This run uses the IHP SG13G2 PDK with a modified .lib file. The gates' delay, capacitance and power values were changed, so the results differ from those of the original IHP SG13G2. The other PDK files (.lef, .gds, wire RC) are unchanged.

$ cat src/rtl/display_scan_if.sv
// Host-side bundle for the display scan controller: value updates in,
// decoder/digit drive and frame status out.
interface display_scan_if #(
    parameter int NUM_DIGITS = 4
);
    logic [4*NUM_DIGITS-1:0] value;
    logic                    load;
    logic                    enable;
    logic                    blank_lz;
    logic [3:0]              digit_num;
    logic [NUM_DIGITS-1:0]   digit_en;
    logic                    blank;
    logic                    pending;
    logic                    frame;

    modport master (
        output value, load, enable, blank_lz,
        input  digit_num, digit_en, blank, pending, frame
    );

    modport slave (
        input  value, load, enable, blank_lz,
        output digit_num, digit_en, blank, pending, frame
    );
endinterface

$ cat src/rtl/display_scan.sv
// Multiplexed seven-segment scan controller with frame-aligned value
// updates, leading-zero blanking and an inter-digit guard interval.
module display_scan #(
    parameter int NUM_DIGITS = 4,
    parameter int DWELL      = 50000,
    parameter int GUARD      = 2
) (
    input  logic          clk,
    input  logic          reset_n,
    display_scan_if.slave bus
);
    localparam int IW = (NUM_DIGITS > 1) ? $clog2(NUM_DIGITS) : 1;
    localparam int CW = $clog2(DWELL);
    localparam int NS = 2 ** IW;
    localparam int DW = 4 * NUM_DIGITS;

    localparam logic [CW-1:0] CNT_MAX = CW'(DWELL - 1);
    localparam logic [CW-1:0] CNT_GRD = CW'(GUARD);
    localparam logic [IW-1:0] IDX_MAX = IW'(NUM_DIGITS - 1);

    logic [CW-1:0] cnt;
    logic [IW-1:0] idx;
    logic [DW-1:0] disp_reg;
    logic [DW-1:0] pend_reg;
    logic          pend_flag;
    logic          en_q;

    logic          slot_end;
    logic          boundary;
    logic [NS-1:0] zero_from;
    logic          lz;
    logic          on;

    assign slot_end = (cnt == CNT_MAX);
    assign boundary = en_q && slot_end && (idx == IDX_MAX);

    always_ff @(posedge clk or negedge reset_n) begin
        if (!reset_n) begin
            cnt       <= '0;
            idx       <= '0;
            disp_reg  <= '0;
            pend_reg  <= '0;
            pend_flag <= 1'b0;
            en_q      <= 1'b0;
        end else begin
            en_q <= bus.enable;
            if (en_q) begin
                if (slot_end) begin
                    cnt <= '0;
                    idx <= (idx == IDX_MAX) ? '0 : idx + IW'(1);
                end else begin
                    cnt <= cnt + CW'(1);
                end
            end
            // A load landing on the boundary bypasses the pending stage.
            if (bus.load && boundary) begin
                disp_reg  <= bus.value;
                pend_reg  <= bus.value;
                pend_flag <= 1'b0;
            end else begin
                if (boundary && pend_flag) begin
                    disp_reg  <= pend_reg;
                    pend_flag <= 1'b0;
                end
                if (bus.load) begin
                    pend_reg  <= bus.value;
                    pend_flag <= 1'b1;
                end
            end
        end
    end

    always_comb begin
        zero_from = '0;
        for (int i = 0; i < NUM_DIGITS; i++) begin
            zero_from[i] = ((disp_reg >> (4 * i)) == '0);
        end
    end

    assign lz = bus.blank_lz && (idx != '0) && zero_from[idx];
    assign on = en_q && (cnt >= CNT_GRD) && !lz;

    assign bus.digit_num = disp_reg[4*idx +: 4];
    assign bus.digit_en  = on ? (NUM_DIGITS'(1) << idx) : '0;
    assign bus.blank     = !on;
    assign bus.pending   = pend_flag;
    assign bus.frame     = boundary;
endmodule

$ cat src/flat_wrapper.sv
// flat-port wrapper written by rule: the top's interface ports become plain ports
module display_scan_flat 
#(
    parameter int NUM_DIGITS = 4,
    parameter int DWELL      = 50000,
    parameter int GUARD      = 2
)
  (clk, reset_n, bus_value, bus_load, bus_enable, bus_blank_lz, bus_digit_num, bus_digit_en, bus_blank, bus_pending, bus_frame);
  display_scan_if #(.NUM_DIGITS(NUM_DIGITS)) bus_i ();
  input  logic clk;
  input  logic reset_n;
  input wire logic [$bits(bus_i.value)-1:0] bus_value;
  input wire logic [$bits(bus_i.load)-1:0] bus_load;
  input wire logic [$bits(bus_i.enable)-1:0] bus_enable;
  input wire logic [$bits(bus_i.blank_lz)-1:0] bus_blank_lz;
  output wire logic [$bits(bus_i.digit_num)-1:0] bus_digit_num;
  output wire logic [$bits(bus_i.digit_en)-1:0] bus_digit_en;
  output wire logic [$bits(bus_i.blank)-1:0] bus_blank;
  output wire logic [$bits(bus_i.pending)-1:0] bus_pending;
  output wire logic [$bits(bus_i.frame)-1:0] bus_frame;
  assign bus_i.value = bus_value;
  assign bus_i.load = bus_load;
  assign bus_i.enable = bus_enable;
  assign bus_i.blank_lz = bus_blank_lz;
  assign bus_digit_num = bus_i.digit_num;
  assign bus_digit_en = bus_i.digit_en;
  assign bus_blank = bus_i.blank;
  assign bus_pending = bus_i.pending;
  assign bus_frame = bus_i.frame;
  display_scan #(.NUM_DIGITS(NUM_DIGITS), .DWELL(DWELL), .GUARD(GUARD)) u_core (.clk(clk), .reset_n(reset_n), .bus(bus_i));
endmodule
$ cat config.mk
export PLATFORM = ihp-sg13g2
export DESIGN_NAME = display_scan_flat
export DESIGN_NICKNAME = d
export VERILOG_FILES = /design/src/rtl/display_scan_if.sv /design/src/rtl/display_scan.sv /design/src/flat_wrapper.sv
export SDC_FILE = /design/constraint.sdc
export NUM_CORES = 1
export LEC_CHECK = 0
export BUFFER_PORTS_ARGS = -buffer_cell sg13g2_buf_2
export CELL_PAD_IN_SITES_DETAIL_PLACEMENT = 1
export CELL_PAD_IN_SITES_GLOBAL_PLACEMENT = 1
export CORE_ASPECT_RATIO = 0.5
export CORE_MARGIN = 24
export CORE_UTILIZATION = 43
export DETAILED_ROUTE_END_ITERATION = 7
export LIB_FILES = /design/modified/sg13g2_stdcell_typ_1p20V_25C.lib
export PLACE_DENSITY_LB_ADDON = 0.1
export SYNTH_ARGS = -nofsm -noshare
export SYNTH_HDL_FRONTEND = slang
export SYNTH_SLANG_ARGS = --single-unit
$ cat constraint.sdc
create_clock -name clk -period 2.2 [get_ports clk]
set_clock_uncertainty 0.1 [all_clocks]
set_input_delay 0.22 -clock clk [delete_from_list [all_inputs] [get_ports clk]]
set_output_delay 0.22 -clock clk [all_outputs]
set_load 0.1 [all_outputs]
$ cat ihp-sg13g2_excerpts/config.mk
# From ihp-sg13g2/config.mk (excerpt)
# The design's config.mk overrides what is set with ?=.
export DONT_USE_CELLS += \
sg13g2_lgcp_1 \
sg13g2_sighold \
sg13g2_slgcp_1 \
sg13g2_dfrbp_2
export IO_PLACER_V ?= Metal2
export IO_PLACER_H ?= Metal3
export CORE_MARGIN ?= 17.5
export PLACE_DENSITY ?= 0.65
export MIN_ROUTING_LAYER    ?= Metal2
export MAX_ROUTING_LAYER    ?= Metal5
$ cat ihp-sg13g2_excerpts/tech.lef
# From ihp-sg13g2/lef/sg13g2_tech.lef (excerpt)
LAYER Metal1
  TYPE ROUTING ;
  DIRECTION HORIZONTAL ;
  PITCH 0.42 ;
  WIDTH 0.16 ;
END Metal1
LAYER Metal2
  TYPE ROUTING ;
  DIRECTION VERTICAL ;
  PITCH 0.48 ;
  WIDTH 0.20 ;
END Metal2
LAYER Metal3
  TYPE ROUTING ;
  DIRECTION HORIZONTAL ;
  PITCH 0.42 ;
  WIDTH 0.20 ;
END Metal3
LAYER Metal4
  TYPE ROUTING ;
  DIRECTION VERTICAL ;
  PITCH 0.48 ;
  WIDTH 0.20 ;
END Metal4
LAYER Metal5
  TYPE ROUTING ;
  DIRECTION HORIZONTAL ;
  PITCH 0.42 ;
  WIDTH 0.20 ;
END Metal5
# From ihp-sg13g2/lef/sg13g2_stdcell.lef (excerpt)
SITE CoreSite
  CLASS CORE ;
  SIZE 0.48 BY 3.78 ;
END CoreSite
$ cat ihp-sg13g2_excerpts/setRC.tcl
# From ihp-sg13g2/setRC.tcl (excerpt)
# kohm/um and pF/um, for estimates until the routed wires are extracted.
set_layer_rc -layer Metal2 -resistance 2.53519E-03 -capacitance 1.69121E-04
set_layer_rc -layer Metal3 -resistance 1.54329E-03 -capacitance 1.82832E-04
set_layer_rc -layer Metal4 -resistance 6.31424E-04 -capacitance 1.66454E-04
set_layer_rc -layer Metal5 -resistance 6.84051E-04 -capacitance 8.57431E-05
set_wire_rc -signal -resistance 2.07259E-03 -capacitance 1.73072E-04
set_wire_rc -clock -resistance 2.48603E-03 -capacitance 1.44812E-04
$ cat ihp-sg13g2_excerpts/modified/cells.lib
/* modified .lib (not the original values) */
/* Excerpt of the modified library that the flow read. Cells: for some kinds of gate, the type with
   the most instances after synthesis of the first run. Some cells of the worst setup path after
   synthesis of the first run are included. Some of that path's arcs have their delay table, with
   only the index points near the path's slews and loads. Further tables are examples, with their
   first few index points only. Other cells, attributes and tables are omitted. */
/* /design/modified/sg13g2_stdcell_typ_1p20V_25C.lib (modified) */
library (sg13g2_stdcell_typ_1p20V_25C) {
  delay_model : table_lookup;
  capacitive_load_unit (1,pf);
  leakage_power_unit : "1pW";
  time_unit : "1ns";
  voltage_unit : "1V";
  input_threshold_pct_fall : 50;
  input_threshold_pct_rise : 50;
  nom_voltage : 1.2;
  output_threshold_pct_fall : 50;
  output_threshold_pct_rise : 50;
  slew_lower_threshold_pct_fall : 20;
  slew_lower_threshold_pct_rise : 20;
  slew_upper_threshold_pct_fall : 80;
  slew_upper_threshold_pct_rise : 80;
  power_lut_template (POWER_7x7ds1) {
    variable_1 : input_transition_time;
    variable_2 : total_output_net_capacitance;
  }
  lu_table_template (TIMING_DELAY_7x7ds1) {
    variable_1 : input_net_transition;
    variable_2 : total_output_net_capacitance;
  }
  power_lut_template (passive_POWER_7x1ds1) {
    variable_1 : input_transition_time;
  }
  cell (sg13g2_a22oi_1) {
    area : 10.8486;
    cell_leakage_power : 94.4282;
    pin (Y) {
      direction : "output";
      function : "!((A1*A2)+(B1*B2))";
      timing () {
        related_pin : "A1";
        timing_sense : negative_unate;
        timing_type : combinational;
        cell_rise (TIMING_DELAY_7x7ds1) {
          index_1 ("0.0186, 0.0966");
          index_2 ("0.001, 0.0234");
          values ( \
            "0.0540753, 0.18555", \
            "0.082028, 0.218856" \
          );
        }
      }
    }
    pin (A1) {
      direction : "input";
      capacitance : 0.00316568;
    }
    pin (A2) {
      direction : "input";
      capacitance : 0.0031576;
    }
    pin (B1) {
      direction : "input";
      capacitance : 0.00309863;
    }
    pin (B2) {
      direction : "input";
      capacitance : 0.0030757;
    }
  }
  cell (sg13g2_and2_1) {
    area : 9.072;
    cell_leakage_power : 104.584;
    pin (X) {
      direction : "output";
      function : "(A*B)";
      timing () {
        related_pin : "A";
        timing_sense : positive_unate;
        timing_type : combinational;
        cell_rise (TIMING_DELAY_7x7ds1) {
          index_1 ("0.0186, 0.0966");
          index_2 ("0.001, 0.0234");
          values ( \
            "0.0649715, 0.13238", \
            "0.0965175, 0.16488" \
          );
        }
      }
    }
    pin (A) {
      direction : "input";
      capacitance : 0.00333075;
    }
    pin (B) {
      direction : "input";
      capacitance : 0.00332232;
    }
  }
  cell (sg13g2_buf_1) {
    area : 7.2576;
    cell_leakage_power : 118.039;
    pin (X) {
      direction : "output";
      function : "A";
      timing () {
        related_pin : "A";
        timing_sense : positive_unate;
        timing_type : combinational;
        cell_rise (TIMING_DELAY_7x7ds1) {
          index_1 ("0.0186, 0.0966, 0.174");
          index_2 ("0.001, 0.0234");
          values ( \
            "0.055168, 0.128", \
            "0.0921015, 0.165643", \
            "0.115205, 0.189565" \
          );
        }
      }
    }
    pin (A) {
      direction : "input";
      capacitance : 0.00203705;
    }
  }
  cell (sg13g2_dfrbpq_1) {
    area : 48.9888;
    cell_leakage_power : 301.204;
    pin (Q) {
      direction : "output";
      function : "IQ";
      timing () {
        related_pin : "CLK";
        timing_sense : non_unate;
        timing_type : rising_edge;
        cell_fall (TIMING_DELAY_7x7ds1) {
          index_1 ("0.0186, 0.0966");
          index_2 ("0.001, 0.0234, 0.039");
          values ( \
            "0.155828, 0.211209, 0.246168", \
            "0.193813, 0.249322, 0.284419" \
          );
        }
      }
    }
    pin (CLK) {
      direction : "input";
      capacitance : 0.0025758;
      internal_power () {
        rise_power (passive_POWER_7x1ds1) {
          index_1 ("0.0186, 0.0966");
          values ( \
            "0.0115991, 0.0111935" \
          );
        }
      }
    }
    pin (D) {
      direction : "input";
      capacitance : 0.00132025;
    }
    pin (RESET_B) {
      direction : "input";
      capacitance : 0.00473059;
    }
    ff (IQ,IQN) {
      clear : "RESET_B'";
      clocked_on : "CLK";
      next_state : "D";
    }
  }
  cell (sg13g2_inv_1) {
    area : 5.4432;
    cell_leakage_power : 40.9521;
    pin (Y) {
      direction : "output";
      function : "!(A)";
      timing () {
        related_pin : "A";
        timing_sense : negative_unate;
        timing_type : combinational;
        cell_rise (TIMING_DELAY_7x7ds1) {
          index_1 ("0.0186, 0.0966");
          index_2 ("0.001, 0.0234");
          values ( \
            "0.0312583, 0.129043", \
            "0.0605468, 0.193616" \
          );
        }
      }
    }
    pin (A) {
      direction : "input";
      capacitance : 0.0030395;
    }
  }
  cell (sg13g2_mux2_1) {
    area : 18.144;
    cell_leakage_power : 258.656;
    pin (X) {
      direction : "output";
      function : "(!S*A0)+(S*A1)";
      timing () {
        related_pin : "A0";
        timing_sense : positive_unate;
        timing_type : combinational;
        cell_rise (TIMING_DELAY_7x7ds1) {
          index_1 ("0.0186, 0.0966, 0.174");
          index_2 ("0.001, 0.0234");
          values ( \
            "0.0692086, 0.131073", \
            "0.100319, 0.162475", \
            "0.121489, 0.184428" \
          );
        }
      }
      internal_power () {
        related_pin : "S";
        rise_power (POWER_7x7ds1) {
          index_1 ("0.0186, 0.0966");
          index_2 ("0.001, 0.0234, 0.039");
          values ( \
            "0.0061722, 0.00643101, 0.00644971", \
            "0.00611009, 0.00635578, 0.00639549" \
          );
        }
      }
    }
    pin (A0) {
      direction : "input";
      capacitance : 0.00319763;
    }
    pin (A1) {
      direction : "input";
      capacitance : 0.0033173;
    }
    pin (S) {
      direction : "input";
      capacitance : 0.00580786;
    }
  }
  cell (sg13g2_nand2_1) {
    area : 7.2576;
    cell_leakage_power : 70.6837;
    pin (Y) {
      direction : "output";
      function : "!(A*B)";
    }
    pin (A) {
      direction : "input";
      capacitance : 0.00346312;
    }
    pin (B) {
      direction : "input";
      capacitance : 0.00357374;
    }
  }
  cell (sg13g2_nand3_1) {
    area : 9.072;
    pin (Y) {
      direction : "output";
      function : "!(A*B*C)";
      timing () {
        related_pin : "A";
        timing_sense : negative_unate;
        timing_type : combinational;
        cell_fall (TIMING_DELAY_7x7ds1) {
          index_1 ("0.0966, 0.174, 0.3294, 0.6408");
          index_2 ("0.001, 0.0234");
          values ( \
            "0.08747, 0.273522", \
            "0.107898, 0.317935", \
            "0.136264, 0.392121", \
            "0.177468, 0.506128" \
          );
        }
      }
    }
    pin (A) {
      direction : "input";
      capacitance : 0.00345572;
    }
    pin (B) {
      direction : "input";
      capacitance : 0.00361139;
    }
    pin (C) {
      direction : "input";
      capacitance : 0.003575;
    }
  }
  cell (sg13g2_nor2_1) {
    area : 7.2576;
    cell_leakage_power : 74.6312;
    pin (Y) {
      direction : "output";
      function : "!(A+B)";
      timing () {
        related_pin : "A";
        timing_sense : negative_unate;
        timing_type : combinational;
        cell_fall (TIMING_DELAY_7x7ds1) {
          index_1 ("1.263, 2.5074");
          index_2 ("0.001, 0.0234, 0.039");
          values ( \
            "0.24226, 0.652279, 0.826759", \
            "0.312054, 0.88318, 1.13639" \
          );
        }
      }
    }
    pin (A) {
      direction : "input";
      capacitance : 0.00297987;
    }
    pin (B) {
      direction : "input";
      capacitance : 0.00286068;
    }
  }
  cell (sg13g2_nor4_1) {
    area : 10.8864;
    pin (Y) {
      direction : "output";
      function : "!(A+B+C+D)";
      timing () {
        related_pin : "C";
        timing_sense : negative_unate;
        timing_type : combinational;
        cell_rise (TIMING_DELAY_7x7ds1) {
          index_1 ("0.0966, 0.174");
          index_2 ("0.0648, 0.108");
          values ( \
            "1.43074, 2.25776", \
            "1.47189, 2.29956" \
          );
        }
      }
    }
    pin (A) {
      direction : "input";
      capacitance : 0.00292701;
    }
    pin (B) {
      direction : "input";
      capacitance : 0.00294294;
    }
    pin (C) {
      direction : "input";
      capacitance : 0.00291288;
    }
    pin (D) {
      direction : "input";
      capacitance : 0.00277594;
    }
  }
  cell (sg13g2_nor4_2) {
    area : 21.7728;
    pin (Y) {
      direction : "output";
      function : "!(A+B+C+D)";
      timing () {
        related_pin : "B";
        timing_sense : negative_unate;
        timing_type : combinational;
        cell_rise (TIMING_DELAY_7x7ds1) {
          index_1 ("0.0186, 0.0966");
          index_2 ("0.001, 0.0468");
          values ( \
            "0.173435, 0.621371", \
            "0.214788, 0.66489" \
          );
        }
      }
    }
    pin (A) {
      direction : "input";
      capacitance : 0.0056437;
    }
    pin (B) {
      direction : "input";
      capacitance : 0.00560282;
    }
    pin (C) {
      direction : "input";
      capacitance : 0.00555862;
    }
    pin (D) {
      direction : "input";
      capacitance : 0.00542329;
    }
  }
  cell (sg13g2_o21ai_1) {
    area : 9.072;
    cell_leakage_power : 68.3856;
    pin (Y) {
      direction : "output";
      function : "!((A1+A2)*B1)";
      timing () {
        related_pin : "A1";
        timing_sense : negative_unate;
        timing_type : combinational;
        cell_rise (TIMING_DELAY_7x7ds1) {
          index_1 ("0.0186, 0.0966, 0.174");
          index_2 ("0.001, 0.0234");
          values ( \
            "0.0848887, 0.284006", \
            "0.121092, 0.325161", \
            "0.144633, 0.360382" \
          );
        }
      }
    }
    pin (A1) {
      direction : "input";
      capacitance : 0.00354013;
    }
    pin (A2) {
      direction : "input";
      capacitance : 0.00350763;
    }
    pin (B1) {
      direction : "input";
      capacitance : 0.00337011;
    }
  }
  cell (sg13g2_or2_1) {
    area : 9.072;
    cell_leakage_power : 82.7244;
    pin (X) {
      direction : "output";
      function : "(A+B)";
      timing () {
        related_pin : "A";
        timing_sense : positive_unate;
        timing_type : combinational;
        cell_rise (TIMING_DELAY_7x7ds1) {
          index_1 ("0.0186, 0.0966, 0.174");
          index_2 ("0.001, 0.0234");
          values ( \
            "0.0772224, 0.167607", \
            "0.128137, 0.219238", \
            "0.160971, 0.253264" \
          );
        }
      }
    }
    pin (A) {
      direction : "input";
      capacitance : 0.00311063;
    }
    pin (B) {
      direction : "input";
      capacitance : 0.00289437;
    }
  }
  cell (sg13g2_xnor2_1) {
    area : 14.5152;
    cell_leakage_power : 146.075;
    pin (Y) {
      direction : "output";
      function : "!(A^B)";
      timing () {
        related_pin : "A";
        timing_sense : non_unate;
        timing_type : combinational;
        cell_rise (TIMING_DELAY_7x7ds1) {
          index_1 ("0.0186, 0.0966, 0.174");
          index_2 ("0.001, 0.0234, 0.039");
          values ( \
            "0.0723468, 0.247932, 0.367542", \
            "0.108977, 0.290715, 0.410809", \
            "0.131733, 0.327668, 0.448799" \
          );
        }
      }
      internal_power () {
        related_pin : "B";
        rise_power (POWER_7x7ds1) {
          index_1 ("0.0186, 0.0966, 0.174");
          index_2 ("0.001, 0.0234, 0.039");
          values ( \
            "0.00986378, 0.00982278, 0.009599", \
            "0.00944566, 0.00964115, 0.00959364", \
            "0.00945258, 0.00965843, 0.00959025" \
          );
        }
      }
    }
    pin (A) {
      direction : "input";
      capacitance : 0.00522826;
    }
    pin (B) {
      direction : "input";
      capacitance : 0.00473213;
    }
  }
}
The following results are with the modified .lib, not the original.
* After elaboration in Yosys (flattened, before gate mapping)
Cells that the tools add are included.
** Word-level totals
- Logic and storage cells :: 45
- Bits of input ports :: 21
- Bits in registers :: 52
- Output and inout port bits :: 11
** Cells by class
- Shift operators :: 2
- Equality and inequality tests :: 2
- $add $sub $neg :: 2
- Order comparisons :: 2
- Reduce and logical (&&, ||, !) cells :: 19
- Muxes and demuxes :: 12
** Operators by type and width (number)
- $mux W16 :: 5
- $logic_not A16 Y1 :: 4
- $add A16 B1 Y16 const B :: 1
- $eq A16 B16 Y1 const B :: 1
- $ge A16 B2 Y1 const B :: 1
- $shiftx A16 B5 Y4 :: 1
- $logic_and A1 B1 Y1 :: 8
- $reduce_bool A2 Y1 :: 3
- $mux W1 :: 4
- $mux W4 :: 1
- $shl A1 B2 Y4 const A :: 1
- $lt A2 B3 Y1 const B :: 1
- $reduce_bool A3 Y1 :: 1
- $add A2 B1 Y2 const B :: 1
- $bmux W1 S2 :: 1
- $eq A2 B2 Y1 const B :: 1
- $logic_not A1 Y1 :: 2
- $mux W2 :: 1
- $reduce_and A2 Y1 :: 1

* Logic depth before layout (Yosys ltp)
Gate-level depths: netlist of the first run.
- Word-level depth :: 7
- Gate-level depth with buffers :: 7
- Depth with buffers taken out :: 4

* Least setup slack after synthesis of the first run
No wires, ideal clock.
- Kind :: register -> register
- Start :: register u_core.cnt[12]
- End :: register u_core.pend_flag (netlist: u_core.bus.pending)
- Arrival :: 3.133 ns
- Clock period less this slack :: 3.490 ns
- Required time :: 1.843 ns
- Stages on the path, launching flop included :: 5
- Buffers on the path :: 0
- Slack :: -1.290 ns
- Setup time :: 0.257 ns
- Cell sequence :: dfrbpq_1 -> nor4_2 -> nand3_1 -> nor4_1 -> nor2_1
** On the way
- Word-level cells in the longest chain between the ends :: 5
- Elaborated cells between the ends (all ways) :: 7
- Classes of those cells :: eq/ne: 1; mux: 1; reduce/logical: 5
** Ends and longest elaborated chain
- start: declaration :: line display_scan.sv:21 : logic [CW-1:0] cnt;
- start signal: assignment :: line display_scan.sv:52 : cnt <= cnt + CW'(1);
- $eq A16 B16 Y1 * :: line display_scan.sv:34 : assign slot_end = (cnt == CNT_MAX);
- $logic_and A1 B1 Y1 * (2 in a row) :: line display_scan.sv:35 : assign boundary = en_q && slot_end && (idx == IDX_MAX);
- net bus_frame :: line flat_wrapper.sv:20 : output wire logic [$bits(bus_i.frame)-1:0] bus_frame;
- $logic_and A1 B1 Y1, on equally long branches :: line display_scan.sv:61, display_scan.sv:56
- $reduce_bool A3 Y1 (no source line) / $mux W1 (equally long branches)
- end signal: assignment :: line display_scan.sv:59 : pend_flag <= 1'b0;
- end signal: assignment :: line display_scan.sv:63 : pend_flag <= 1'b0;
- end signal: assignment :: line display_scan.sv:67 : pend_flag <= 1'b1;
- end: declaration :: line display_scan.sv:25 : logic pend_flag;
The timed path passes the listed nets; every way through them passes the cells marked *.
A chain may end at the register's enable or synchronous reset.

* Worst setup path after layout of the first run
- Start :: register u_core.en_q
- End :: register u_core.disp_reg[15]
** On the way
- Word-level cells in the longest chain between the ends :: 4
- Elaborated cells between the ends (all ways) :: 6
- Classes of those cells :: mux: 1; reduce/logical: 5
** Ends and longest elaborated chain
- start: declaration :: line display_scan.sv:26 : logic en_q;
- start signal: assignment :: line display_scan.sv:46 : en_q <= bus.enable;
- $logic_and A1 B1 Y1 * (2 in a row) :: line display_scan.sv:35
- $logic_and A1 B1 Y1, on equally long branches :: line display_scan.sv:56, display_scan.sv:61
- $mux W16 / $reduce_bool A2 Y1 (equally long branches)
- end signal: assignment :: line display_scan.sv:57 : disp_reg <= bus.value;
- end signal: assignment :: line display_scan.sv:62 : disp_reg <= pend_reg;
- end: declaration :: line display_scan.sv:23 : logic [DW-1:0] disp_reg;
Every way passes the cells marked *; elsewhere a longest branch is shown, timed or not.

* Use of the excerpt's cells after synthesis of the first run
** Instances and area
- dfrbpq_1 :: number 52, area 2547.4 sq um
- mux2_1 :: number 26, area 471.7 sq um
- inv_1 :: number 16, area 87.1 sq um
- nand2_1 :: number 14, area 101.6 sq um
- o21ai_1 :: number 11, area 99.8 sq um
- nor2_1 :: number 9, area 65.3 sq um
- xnor2_1 :: number 8, area 116.1 sq um
- nor4_1 :: number 7, area 76.2 sq um
- buf_1 :: number 7, area 50.8 sq um
- a22oi_1 :: number 6, area 65.1 sq um
- nand3_1 :: number 6, area 54.4 sq um
- and2_1 :: number 3, area 27.2 sq um
- nor4_2 :: number 2, area 43.5 sq um
- or2_1 :: number 2, area 18.1 sq um
- other types (12) :: number 42, area 618.7 sq um
- total :: number 211, area 4443.2 sq um

* Worst setup path after synthesis of the first run, arc by arc
No wires, ideal clock.
** Launch
- Kind :: register -> register
- Clock arrival at the launching flip-flop :: 0.0000 ns
** Arc by arc
- dfrbpq_1 :: timing arc CLK->Q, edge in and out rise->fall, input transition 0.0000 ns, load 0.0178 pF, arc delay 0.1883 ns
- nor4_2 :: timing arc B->Y, edge in and out fall->rise, input transition 0.0633 ns, load 0.0110 pF, arc delay 0.2952 ns
- nand3_1 :: timing arc A->Y, edge in and out rise->fall, input transition 0.2571 ns, load 0.0029 pF, arc delay 0.1429 ns
- nor4_1 :: timing arc C->Y, edge in and out fall->rise, input transition 0.1107 ns, load 0.1030 pF, arc delay 2.1688 ns
- nor2_1 :: timing arc A->Y, edge in and out rise->fall, input transition 2.8034 ns, load 0.0013 pF, arc delay 0.3376 ns
** End of the path
- Arrival :: 3.1328 ns
- Required time :: 1.8431 ns
- Slack :: -1.2897 ns

The following results are with the modified .lib, not the original.
==> impl_results.md, run 1 <==
* Max-fanout violation count at 0
* Post-Syn Area at 4443 um2
* Worst-path cell with the longest stage delay: nor4_2
* Row cnt at 18
* Starting Density at 45.50%
* Worst-skew pair later-pin latency at roughly 0.19 ns
* Combinational power share at approximately 9.9%
* First-pass GRT wire length at ~12000 um
* F_max at roughly 500 MHz
* Worst slew pin tran at approximately 0.48 ns
* Crit-path cells: and4_1, nand4_1, nor4_2, buf_8, mux2_1
* Peak supply drop at around 0.0049 V
* Die area at between 20000 and 25000 um2
* Number of CTS-inserted buffers at 9
* Vias per inst at 6.187
* Post-route total power at between 2 and 2.5 mW
* Register area share after synthesis at between 50% and 60%
* Core box area at 9765 um2
* Number of max-cap violations at 0
* Worst setup EP type: register
* Dominant synthesized flop cell: dfrbpq_1
* RSZ-0062 raised after global routing: false
* FF+latch area at between 2000 and 3000 um2
* ANT nets after route at 0
* Area of the multi-input gates at 1715 um2
* Fin. Hold Viols at 0
* Post-synth cell types at 26
* Die W at ~190 um
* CTS clk-pin slew, worst paths at 0.03 ns
* Sequential power share at between 60% and 70%
* Gate count after technology mapping at 211
* Total track usage at under 10%
* Vias in the first global route at between 1500 and 2000
* N_taps at 0
* Hold crit path type: input port to register
* Clock sinks at 52
* Switching Share at about a fifth
* CTS root buf: buf_8
* Initial DRC count at 77
* Height of the die at 119.9 um
* Vias at about 1700
* Period utilization at between 90% and 100%
* Flops & latches, synth at 52
* Clock power share at between 20% and 30%
* # DRC at 0
* Diodes inserted at 0
* Power density cells at 438.2 nW/um2
* Startpoint class of the critical path: register
* Remaining global-route overflow at 0
* Internal at approximately 1.8 mW
* Largest net degree at the start of global routing at 9
* WL/cell at 27.97 um
* Kind of critical path: register to register
* Htree depth at 3
* Syn Area/Cell at roughly 21 um2
* Port Buf Inserts at 31
* Arrival @ worst endpoint at 1.97 ns
* Post-DP HPWL at 5973 um
* First-pass DRT Iterations at 4
* Initial antenna violation count at 0
* Synthesis Warnings at 1
* Max-Slew Margin vs Limit at 80.97%
* Placer Congestion at around 0.49
* Final WL at 7497 um
* IO Count at 32
* Slew Viols, Final at 0
* Area delta synth->final at 14.33%
* CP peak stage delay at 0.52 ns
* Static Leak at about 180 nW
* Req. time, crit path at around 2.2 ns
* Status: finished clean
* Share of cells above drive strength 1 at between 10% and 20%
* CP Max Fanout at 8
* Switch Pwr at around 0.42 mW
* Hold slack at around 0.13 ns
* Fillers at slightly above 600
* Longest Clk Path Bufs at 2
* Post-cts resize count at 0
* Final Setup Violations at 0
* Syn nets at approximately 230
* Fin crit period at ~2 ns
* CTS tree: built
* # nets final at 287
-- path summary, 6_finish.rpt --
path / from / endpoint / slack (ns) / cells after the start
worst max-delay path: u_core.en_q$_DFF_PN0_ / u_core.disp_reg[15]$_DFFE_PN0P_ / 0.21 / 5
worst min-delay path: bus_value[14] / u_core.pend_reg[14]$_DFFE_PN0P_ / 0.13 / 3
worst max register to register: u_core.en_q$_DFF_PN0_ / u_core.disp_reg[15]$_DFFE_PN0P_ / 0.21 / 5
worst min register to register: u_core.disp_reg[0]$_DFFE_PN0P_ / u_core.disp_reg[0]$_DFFE_PN0P_ / 0.21 / 1
max in group asynchronous: reset_n / u_core.disp_reg[0]$_DFFE_PN0P_ / 1.27 / 3
min in group asynchronous: reset_n / u_core.cnt[10]$_DFFE_PN0P_ / 0.15 / 1
-- routing by layer --
| metal | GRT usage [%] | up-vias | routed length [um] |
|---|---|---|---|
| Metal5 | 0 | - | 0 |
| Metal4 | 0 | 0 | 16 |
| Metal3 | 7.760 | 7 | 3392 |
| Metal2 | 11.21 | 744 | 4087 |
| Metal1 | - | 907 | - |
-- critical path: cells and delay by family (launching register included) --
family | cells | cell delay (ns)
AND/OR/NAND/NOR | 3 | 1.13
flip-flops | 1 | 0.27
multiplexers | 1 | 0.15
buffers and inverters | 1 | 0.22
-- layout make-up --
class | count | area share [%]
multi-input cells | 132 | 33.75
repair buffers | 55 | 9.786
clock buffers | 9 | 4.179
flip-flops and latches | 52 | 50.14
inverters | 16 | 1.714
clock inverters | 4 | 0.4286
-- power groups by stage --
stage	sequential, mW	combinational (mW)	clock, mW
2_1_floorplan	1.51	0.181	0
3_5_place_dp	1.54	0.220	0
5_1_grt	1.54	0.245	0.532
4_1_cts	1.53	0.221	0.492
6_report	1.53	0.221	0.477
3_3_place_gp	1.54	0.213	0
-- per-stage QoR --
| stage | setup slack [ns] | util [%] | area (um2) | setup TNS [ns] | std cells |
|---|---|---|---|---|---|
| floorplan | -0.3943 | - | 4465 | -0.9923 | 211 |
| global placement | 0.2373 | 49.39 | 4823 | 0 | 253 |
| detailed placement | 0.1992 | 49.39 | 4823 | 0 | 253 |
| CTS | 0.1051 | 51.78 | 5057 | 0 | 266 |
| global route | 0.03045 | 52.03 | 5080 | 0 | 268 |
| finish | 0.2059 | 52.03 | 5080 | 0 | 268 |
-- logic make-up after synthesis --
kind of cell	after synthesis	share of synthesized area (%)
muxes	30	14.05
AOI/OAI and AO/OA	18	3.915
DFF	52	57.33
and+or+nand+nor	68	14.90
buffers and inverters	27	4.574
xor gates and xnor gates	16	5.227
-- synthesized netlist by cell type, types with 6 or more instances --
| master | instances | share of area (%) |
|---|---|---|
| nand3_1 | 6 | 1.2 |
| xnor2_1 | 8 | 2.6 |
| o21ai_1 | 11 | 2.2 |
| mux2_1 | 26 | 11 |
| xor2_1 | 8 | 2.6 |
| buf_1 | 7 | 1.1 |
| nand4_1 | 11 | 2.7 |
| dfrbpq_1 | 52 | 57 |
| nor3_1 | 6 | 1.2 |
| a22oi_1 | 6 | 1.5 |
| inv_1 | 16 | 2.0 |
| nor2_1 | 9 | 1.5 |
| nor4_1 | 7 | 1.7 |
| nand2_1 | 14 | 2.3 |
-- cell usage in the layout (no fill, tap or decap), types with 3 or more instances in the layout --
| cell | count |
|---|---|
| nor4_2 | 4 |
| buf_1 | 21 |
| and2_1 | 3 |
| mux2_1 | 26 |
| xor2_1 | 8 |
| nand2_1 | 14 |
| nor4_1 | 5 |
| dfrbpq_1 | 52 |
| o21ai_1 | 11 |
| mux4_1 | 4 |
| a22oi_1 | 6 |
| nor3_1 | 6 |
| xnor2_1 | 8 |
| nand4_1 | 11 |
| nand3_1 | 6 |
| nor2_1 | 9 |
| buf_8 | 11 |
| buf_2 | 31 |
| inv_1 | 20 |
-- what timing repair did --
action,in CTS,in global routing
setup buffers,0,1
setup endpoints to repair,0,4
hold buffers,0,1
hold endpoints to repair,0,1
Power figures use the tool's default switching activity.
==> run 2, diff against run 1 <==
ABC_AREA = 1   (was not set)
CORE_UTILIZATION = 39   (was 43)
The following results are with the modified .lib, not the original.
==> impl_results.md, run 2 <==
* Status: finished clean (unchanged)
* Share of cells above drive strength 1 at 22.92% (was 17.54%)
* Clock sinks at 52 (unchanged)
* Synth area leader: dfrbpq_1 (unchanged)
* Post-DP HPWL at 6106 um (was 5973 um)
* Worst r2r dst: u_core.disp_reg[0]$_DFFE_PN0P_ (was u_core.disp_reg[15]$_DFFE_PN0P_)
* Final Setup Violations at 0 (unchanged)
* Arrival @ worst endpoint at 1.73 ns (was 1.97 ns)
* Die area at 24260 um2 (was 22990 um2)
* Worst slew pin tran at 0.3758 ns (was 0.4773 ns)
* Metal3 routed WL at 3335 um (was 3392 um)
* Height of the die at 122.8 um (was 119.9 um)
* Vias per inst at 6.000 (was 6.187)
* Vias in the first global route at 1922 (was 1839)
* Top cells by count, synth: dfrbpq_1, inv_1, mux2_1 (was dfrbpq_1, mux2_1, inv_1)
* Number of CTS-inserted buffers at 9 (unchanged)
* Period utilization at 93.26% (was 90.64%)
* First-pass DRT Iterations at 4 (unchanged)
* R2r setup slk at 0.17 ns (was 0.21 ns)
* Setup TNS Final at 0 ns (unchanged)
* Final WL at 7618 um (was 7497 um)
* Top routing layer used: Metal4 (unchanged)
* Syn nets at 250 (was 232)
* Gate count after technology mapping at 229 (was 211)
* Area delta synth->final at 15.14% (was 14.33%)
* Placer Congestion at 0.4610 (was 0.4882)
* Longest Clk Path Bufs at 2 (unchanged)
* Row cnt at 19 (was 18)
* # DRC at 0 (unchanged)
* Flops & latches, synth at 52 (unchanged)
* Die W at 197.6 um (was 191.8 um)
* Max-fanout violation count at 0 (unchanged)
* Static Leak at 216.2 nW (was 182.9 nW)
* Most common cell after layout, fill and taps aside: dfrbpq_1 (unchanged)
* Htree depth at 3 (unchanged)
* Post-DP Area at 4712 um2 (was 4823 um2)
* CTS tree: built (unchanged)
* Register area share after synthesis at 58.38% (was 57.33%)
* Worst setup EP type: output port (was register)
* ANT nets after route at 0 (unchanged)
* Syn Area/Cell at 19.06 um2 (was 21.06 um2)
* Post-synth cell types at 31 (was 26)
* CTS clk-pin slew, worst paths at 0.03 ns (about the same)
* Power density cells at 436.6 nW/um2 (was 438.2 nW/um2)
* Remaining global-route overflow at 0 (unchanged)
* Slew Viols, Final at 0 (unchanged)
* Post-Syn Area at 4364 um2 (was 4443 um2)
* Crit. Startpoint: u_core.cnt[12]$_DFFE_PN0P_ (was u_core.en_q$_DFF_PN0_)
* # nets final at 304 (was 287)
* Startpoint class of the critical path: register (unchanged)
* Peak supply drop at 0.01220 V (was 0.004859 V)
* F_max at 487.4 MHz (was 501.5 MHz)
* Max-Slew Margin vs Limit at 85.01% (was 80.97%)
* Core box area at 10720 um2 (was 9765 um2)
* Initial antenna violation count at 0 (unchanged)
* Fillers at 706 (was 612)
* Starting Density at 40.70% (was 45.50%)
* Total track usage at 4.465% (was 4.641%)
* Metal2 wire length at 4235 um (was 4087 um)
* Critical Path Sink: bus_frame (was u_core.disp_reg[15]$_DFFE_PN0P_)
* CTS root buf: buf_8 (unchanged)
* Diodes inserted at 0 (unchanged)
* Initial DRC count at 83 (was 77)
* Hold crit path type: input port to register (unchanged)
* Reg2reg start: u_core.cnt[12]$_DFFE_PN0P_ (was u_core.en_q$_DFF_PN0_)
* Metal4 WL post-DR at 47 um (was 16 um)
* Finished Cell Area at 5024 um2 (was 5080 um2)
* Fin crit period at 2.052 ns (was 1.994 ns)
* Vias at 1728 (was 1658)
* Fin. Hold Viols at 0 (unchanged)
* Dominant synthesized flop cell: dfrbpq_1 (unchanged)
* Worst R2R Path Depth at 9 (was 5)
* Worst-skew pair later-pin latency at 0.19 ns (about the same)
* Cts-stage hold buffer count at 0 (unchanged)
* N_taps at 0 (unchanged)
* First-pass GRT wire length at 12510 um (was 11950 um)
* Most frequent cells in the layout: dfrbpq_1, buf_2, inv_1 (was dfrbpq_1, buf_2, mux2_1)
* CP Max Fanout at 4 (was 8)
* Kind of critical path: register to output port (was register to register)
* WL/cell at 26.45 um (was 27.97 um)
* Synthesis Warnings at 1 (unchanged)
* Number of max-cap violations at 0 (unchanged)
* Top-area cell type share of the netlist area at 58.38% (was 57.33%)
* Synth top area cells: dfrbpq_1, mux2_1, inv_1 (was dfrbpq_1, mux2_1, mux4_1)
* RSZ-0062 raised after global routing: false (unchanged)
* Top-count cell post-synth: dfrbpq_1 (unchanged)
* Largest net degree at the start of global routing at 9 (unchanged)
* Req. time, crit path at 1.88 ns (was 2.17 ns)
* Port Buf Inserts at 31 (unchanged)
* IO Count at 32 (unchanged)
-- run 2: metrics by stage --
| step | utilization, % | setup WS, ns | power [mW] | hold slack, ns | std cells |
|---|---|---|---|---|---|
| global route | 46.86 | 0.02173 | 2.283 | 0.005403 | 288 |
| floorplan | - | -0.9492 | 1.645 | 0.1526 | 229 |
| CTS | 46.39 | 0.01041 | 2.211 | 0.01735 | 284 |
| global placement | 43.95 | 0.1642 | 1.708 | 0.2062 | 268 |
| detailed placement | 43.95 | 0.09690 | 1.716 | 0.2064 | 268 |
| finish | 46.86 | 0.1483 | 2.194 | 0.02754 | 288 |
-- run 2: cell families (layout without fill, tap and decap cells) --
| family | Yosys count | count (layout) | synth area share [%] |
|---|---|---|---|
| simple gates | 79 | 79 | 16.88 |
| compound gates | 27 | 27 | 6.107 |
| mux | 22 | 22 | 9.148 |
| buf+inv | 38 | 97 | 5.822 |
| xor+xnor | 11 | 11 | 3.659 |
| flops | 52 | 52 | 58.38 |
-- run 2: report_power, final --
| part | internal, mW | total [mW] | switching, mW |
|---|---|---|---|
| logic | 0.0759 | 0.183 | 0.107 |
| registers | 1.46 | 1.52 | 0.0622 |
| clock network | 0.272 | 0.489 | 0.217 |
-- run 2: worst max-delay path: stages (launching register included) --
cell	delay (ns)
dfrbpq_1	0.21
nor4_2	0.31
inv_1	0.14
nor3_2	0.17
and2_1	0.18
and2_1	0.14
nand2_2	0.11
inv_2	0.13
buf_8	0.15
-- run 2: metal layers --
| layer | vias to the layer above | GRT usage [%] |
|---|---|---|
| Metal1 | 930 | - |
| Metal5 | - | 0 |
| Metal3 | 17 | 7.341 |
| Metal4 | 0 | 0 |
| Metal2 | 781 | 10.89 |
-- run 2: worst min path at each step --
| stage | from | slack, ns | endpoint | depth (start not counted) |
|---|---|---|---|---|
| after floorplan | bus_enable | 0.15 | u_core.en_q$_DFF_PN0_ | 0 |
| after global placement | u_core.pend_reg[8]$_DFFE_PN0P_ | 0.21 | u_core.pend_reg[8]$_DFFE_PN0P_ | 1 |
| after detailed placement | u_core.disp_reg[0]$_DFFE_PN0P_ | 0.21 | u_core.disp_reg[0]$_DFFE_PN0P_ | 1 |
| after CTS | bus_enable | 0.02 | u_core.en_q$_DFF_PN0_ | 1 |
| after global routing | bus_enable | 0.005 | u_core.en_q$_DFF_PN0_ | 1 |
| final | bus_enable | 0.03 | u_core.en_q$_DFF_PN0_ | 1 |
-- run 2: timing repair --
| item | 4_1_cts | 5_1_grt |
|---|---|---|
| cloned | 0 | 0 |
| hold endpoints to repair | 0 | 0 |
| pin swaps | 0 | 2 |
| endpoints found under the setup margin | 1 | 18 |
| setup buffers | 0 | 4 |
| gates resized for setup | 1 | 2 |
-- run 2: cell type report --
cell class / instances / area [um2] / area share (%)
clock buffer: 12 / 234.1 / 4.659
multi-input combinational: 139 / 1591 / 31.67
clock inverter: 4 / 21.77 / 0.4334
inverter: 31 / 183.3 / 3.648
timing repair buffer: 50 / 442.7 / 8.812
sequential: 52 / 2551 / 50.78
==> run 3, diff against run 2 <==
--- a/config.mk
+++ b/config.mk
@@ -15,2 +15,3 @@
 export DETAILED_ROUTE_END_ITERATION = 7
+export HOLD_SLACK_MARGIN = 0.08
 export LIB_FILES = /design/modified/sg13g2_stdcell_typ_1p20V_25C.lib
==> constraint.sdc (replaced) <==
create_clock -name clk -period 2.2 [get_ports clk]
set_clock_uncertainty 0.1 [all_clocks]
set_input_delay 0.11 -clock clk [delete_from_list [all_inputs] [get_ports clk]]
set_output_delay 0.11 -clock clk [all_outputs]
set_load 0.1 [all_outputs]
The following results are with the modified .lib, not the original.
==> impl_results.md, run 3 (synthesis results as in run 2) <==
* Power density cells at 419.9 nW/um2 (was 436.6 nW/um2)
* Core box area at 10720 um2 (unchanged)
* CTS clk-pin slew, worst paths at 0.04 ns (was 0.03 ns)
* HP Start: bus_load (was bus_enable)
* WL/cell at 25.87 um (was 26.45 um)
* Hold endpoint: u_core.pend_reg[11]$_DFFE_PN0P_ (was u_core.en_q$_DFF_PN0_)
* Reg2reg start: u_core.cnt[12]$_DFFE_PN0P_ (unchanged)
* First-pass GRT wire length at 12540 um (was 12510 um)
* Hold Path Depth at 2 (was 1)
* Worst r2r dst: u_core.disp_reg[1]$_DFFE_PN0P_ (was u_core.disp_reg[0]$_DFFE_PN0P_)
* Fin crit period at 2.011 ns (was 2.052 ns)
* Worst slew pin tran at 0.4334 ns (was 0.3758 ns)
* Switch Pwr at 0.3915 mW (was 0.3869 mW)
* Total track usage at 4.544% (was 4.465%)
* WP buf/inv at 2 (was 3)
* R2r setup slk at 0.19 ns (was 0.17 ns)
* Worst R2R Path Depth at 9 (unchanged)
* Number of CTS-inserted buffers at 9 (unchanged)
* Crit-path cells: nor4_2, inv_1, nor3_2, and2_1, and2_1, nand2_2, a21oi_2, buf_2, mux2_1 (was nor4_2, inv_1, nor3_2, and2_1, and2_1, nand2_2, inv_2, buf_8)
* # nets final at 317 (was 304)
* Row cnt at 19 (unchanged)
* Clock sinks at 52 (unchanged)
* Worst-path cell with the longest stage delay: nor4_2 (unchanged)
* IO Count at 32 (unchanged)
* Switching Share at 17.70% (was 17.64%)
* ANT nets after route at 0 (unchanged)
* Combinational power share at 8.8% (was 8.4%)
* Worst-skew pair later-pin latency at 0.19 ns (about the same)
* Fillers at 699 (was 706)
* Kind of critical path: register to register (was register to output port)
* Metal2 wire length at 4281 um (was 4235 um)
* Remaining global-route overflow at 0 (unchanged)
* Metal3 routed WL at 3398 um (was 3335 um)
* CTS tree: built (unchanged)
* Metal4 WL post-DR at 108 um (was 47 um)
* Period utilization at 91.42% (was 93.26%)
* Largest net degree at the start of global routing at 9 (unchanged)
* Crit-path leading delay family: simple AND/OR/NAND/NOR gates (unchanged)
* Max-Slew Margin vs Limit at 82.72% (was 85.01%)
* Longest Clk Path Bufs at 2 (unchanged)
* Startpoint class of the critical path: register (unchanged)
* Most frequent cells in the layout: dfrbpq_1, buf_2, inv_1 (unchanged)
* Post-DP HPWL at 6070 um (was 6106 um)
* Share of cells above drive strength 1 at 21.59% (was 22.92%)
* Hold crit path type: input port to register (unchanged)
* Fin. Hold Viols at 0 (unchanged)
* Top cell by count, worst path: and2_1 (unchanged)
* Sequential power share at 68.8% (was 69.3%)
* F_max at 497.2 MHz (was 487.4 MHz)
* Req. time, crit path at 2.17 ns (was 1.88 ns)
* CP peak stage delay at 0.28 ns (was 0.31 ns)
* Max-fanout violation count at 0 (unchanged)
* CP Max Fanout at 8 (was 4)
* First-pass DRT Iterations at 4 (unchanged)
* Die W at 197.6 um (unchanged)
* Vias per inst at 5.914 (was 6.000)
* N_taps at 0 (unchanged)
* Initial antenna violation count at 0 (unchanged)
* # DRC at 0 (unchanged)
* Slew Viols, Final at 0 (unchanged)
* Final Setup Violations at 0 (unchanged)
* Area delta synth->final at 20.67% (was 15.14%)
* Clock power share at 22.4% (was 22.3%)
* Static Leak at 213.8 nW (was 216.2 nW)
* Final WL at 7788 um (was 7618 um)
* CTS root buf: buf_8 (unchanged)
* Worst setup EP type: register (was output port)
* RSZ-0062 raised after global routing: false (unchanged)
* Placer Congestion at 0.4617 (was 0.4610)
* Initial DRC count at 71 (was 83)
* Vias in the first global route at 1986 (was 1922)
* CP Depth at 9 (was 8)
* Die area at 24260 um2 (unchanged)
* Diodes inserted at 0 (unchanged)
* Arrival @ worst endpoint at 1.98 ns (was 1.73 ns)
* Most common cell after layout, fill and taps aside: dfrbpq_1 (unchanged)
* Number of max-cap violations at 0 (unchanged)
* Status: finished clean (unchanged)
* Post-route total power at 2.211 mW (was 2.194 mW)
* Starting Density at 40.70% (unchanged)
* Height of the die at 122.8 um (unchanged)
* Hold slack at 0.1230 ns (was 0.02754 ns)
* Htree depth at 3 (unchanged)
* Port Buf Inserts at 31 (unchanged)
* Vias at 1780 (was 1728)
* Internal at 1.819 mW (was 1.806 mW)
* Peak supply drop at 0.006337 V (was 0.01220 V)
-- run 3: cell count changes in the layout (fill, tap and decap cells not counted) --
cell | before | now
buf_1 | 17 | 13
buf_8 | 10 | 9
dlygate4sd3_1 | 0 | 18
-- run 3: area by class of cell --
class / instances / area, um2 / area share (%)
flip-flops and latches: 52 / 2551 / 48.45
clock buffers: 12 / 234.1 / 4.445
clock inverters: 4 / 21.77 / 0.4135
inverters: 31 / 183.3 / 3.480
multi-input cells: 139 / 1591 / 30.22
repair buffers: 63 / 684.0 / 12.99
-- run 3: worst max-delay path by stage --
| stage | startpoint | end | slack [ns] |
|---|---|---|---|
| final | u_core.cnt[12]$_DFFE_PN0P_ | u_core.disp_reg[1]$_DFFE_PN0P_ | 0.19 |
| after detailed placement | u_core.cnt[13]$_DFFE_PN0P_ | u_core.disp_reg[1]$_DFFE_PN0P_ | 0.09 |
| after global routing | u_core.cnt[12]$_DFFE_PN0P_ | bus_frame | 0.001 |
| after floorplan | u_core.idx[0]$_DFFE_PN0P_ | bus_digit_en[0] | -0.84 |
| after global placement | u_core.cnt[13]$_DFFE_PN0P_ | u_core.disp_reg[1]$_DFFE_PN0P_ | 0.16 |
| after CTS | u_core.cnt[13]$_DFFE_PN0P_ | bus_frame | 0.06 |
-- run 3: power by group through the flow --
stage | clock network, mW | logic, mW | registers, mW
5_1_grt | 0.547 | 0.218 | 1.53
3_3_place_gp | 0 | 0.176 | 1.53
3_5_place_dp | 0 | 0.179 | 1.53
6_report | 0.494 | 0.195 | 1.52
4_1_cts | 0.513 | 0.198 | 1.52
2_1_floorplan | 0 | 0.132 | 1.51
-- run 3: worst reg2reg max path, stage by stage, from the launching register on --
cell      delay, ns
dfrbpq_1       0.22
nor4_2         0.28
inv_1          0.14
nor3_2         0.17
and2_1         0.18
and2_1         0.13
nand2_2        0.12
a21oi_2        0.16
buf_2          0.23
mux2_1         0.17
-- run 3: through the flow --
| step | TNS (ns) | util, % | cells | instance area (um2) | setup WS [ns] |
|---|---|---|---|---|---|
| floorplan | -3.340 | - | 229 | 4398 | -0.8392 |
| global placement | 0 | 43.81 | 266 | 4697 | 0.1589 |
| detailed placement | 0 | 43.81 | 266 | 4697 | 0.09344 |
| CTS | 0 | 48.94 | 300 | 5247 | 0.05640 |
| global route | 0 | 49.11 | 301 | 5265 | 0.001486 |
| finish | 0 | 49.11 | 301 | 5265 | 0.1888 |
-- run 3: layer usage --
| layer | part of all wire [%] | vias to the layer above | GRT usage (%) |
|---|---|---|---|
| Metal2 | 55 | 810 | 11.45 |
| Metal3 | 44 | 16 | 7.185 |
| Metal4 | 1.4 | 0 | 0 |
| Metal1 | - | 954 | - |
| Metal5 | 0 | - | 0 |
-- run 3: what timing repair did --
item,in CTS,in global routing
setup buffers,0,1
resized for setup,0,1
hold endpoints to repair,19,0
endpoints found under the setup margin,0,13
hold buffers,18,0
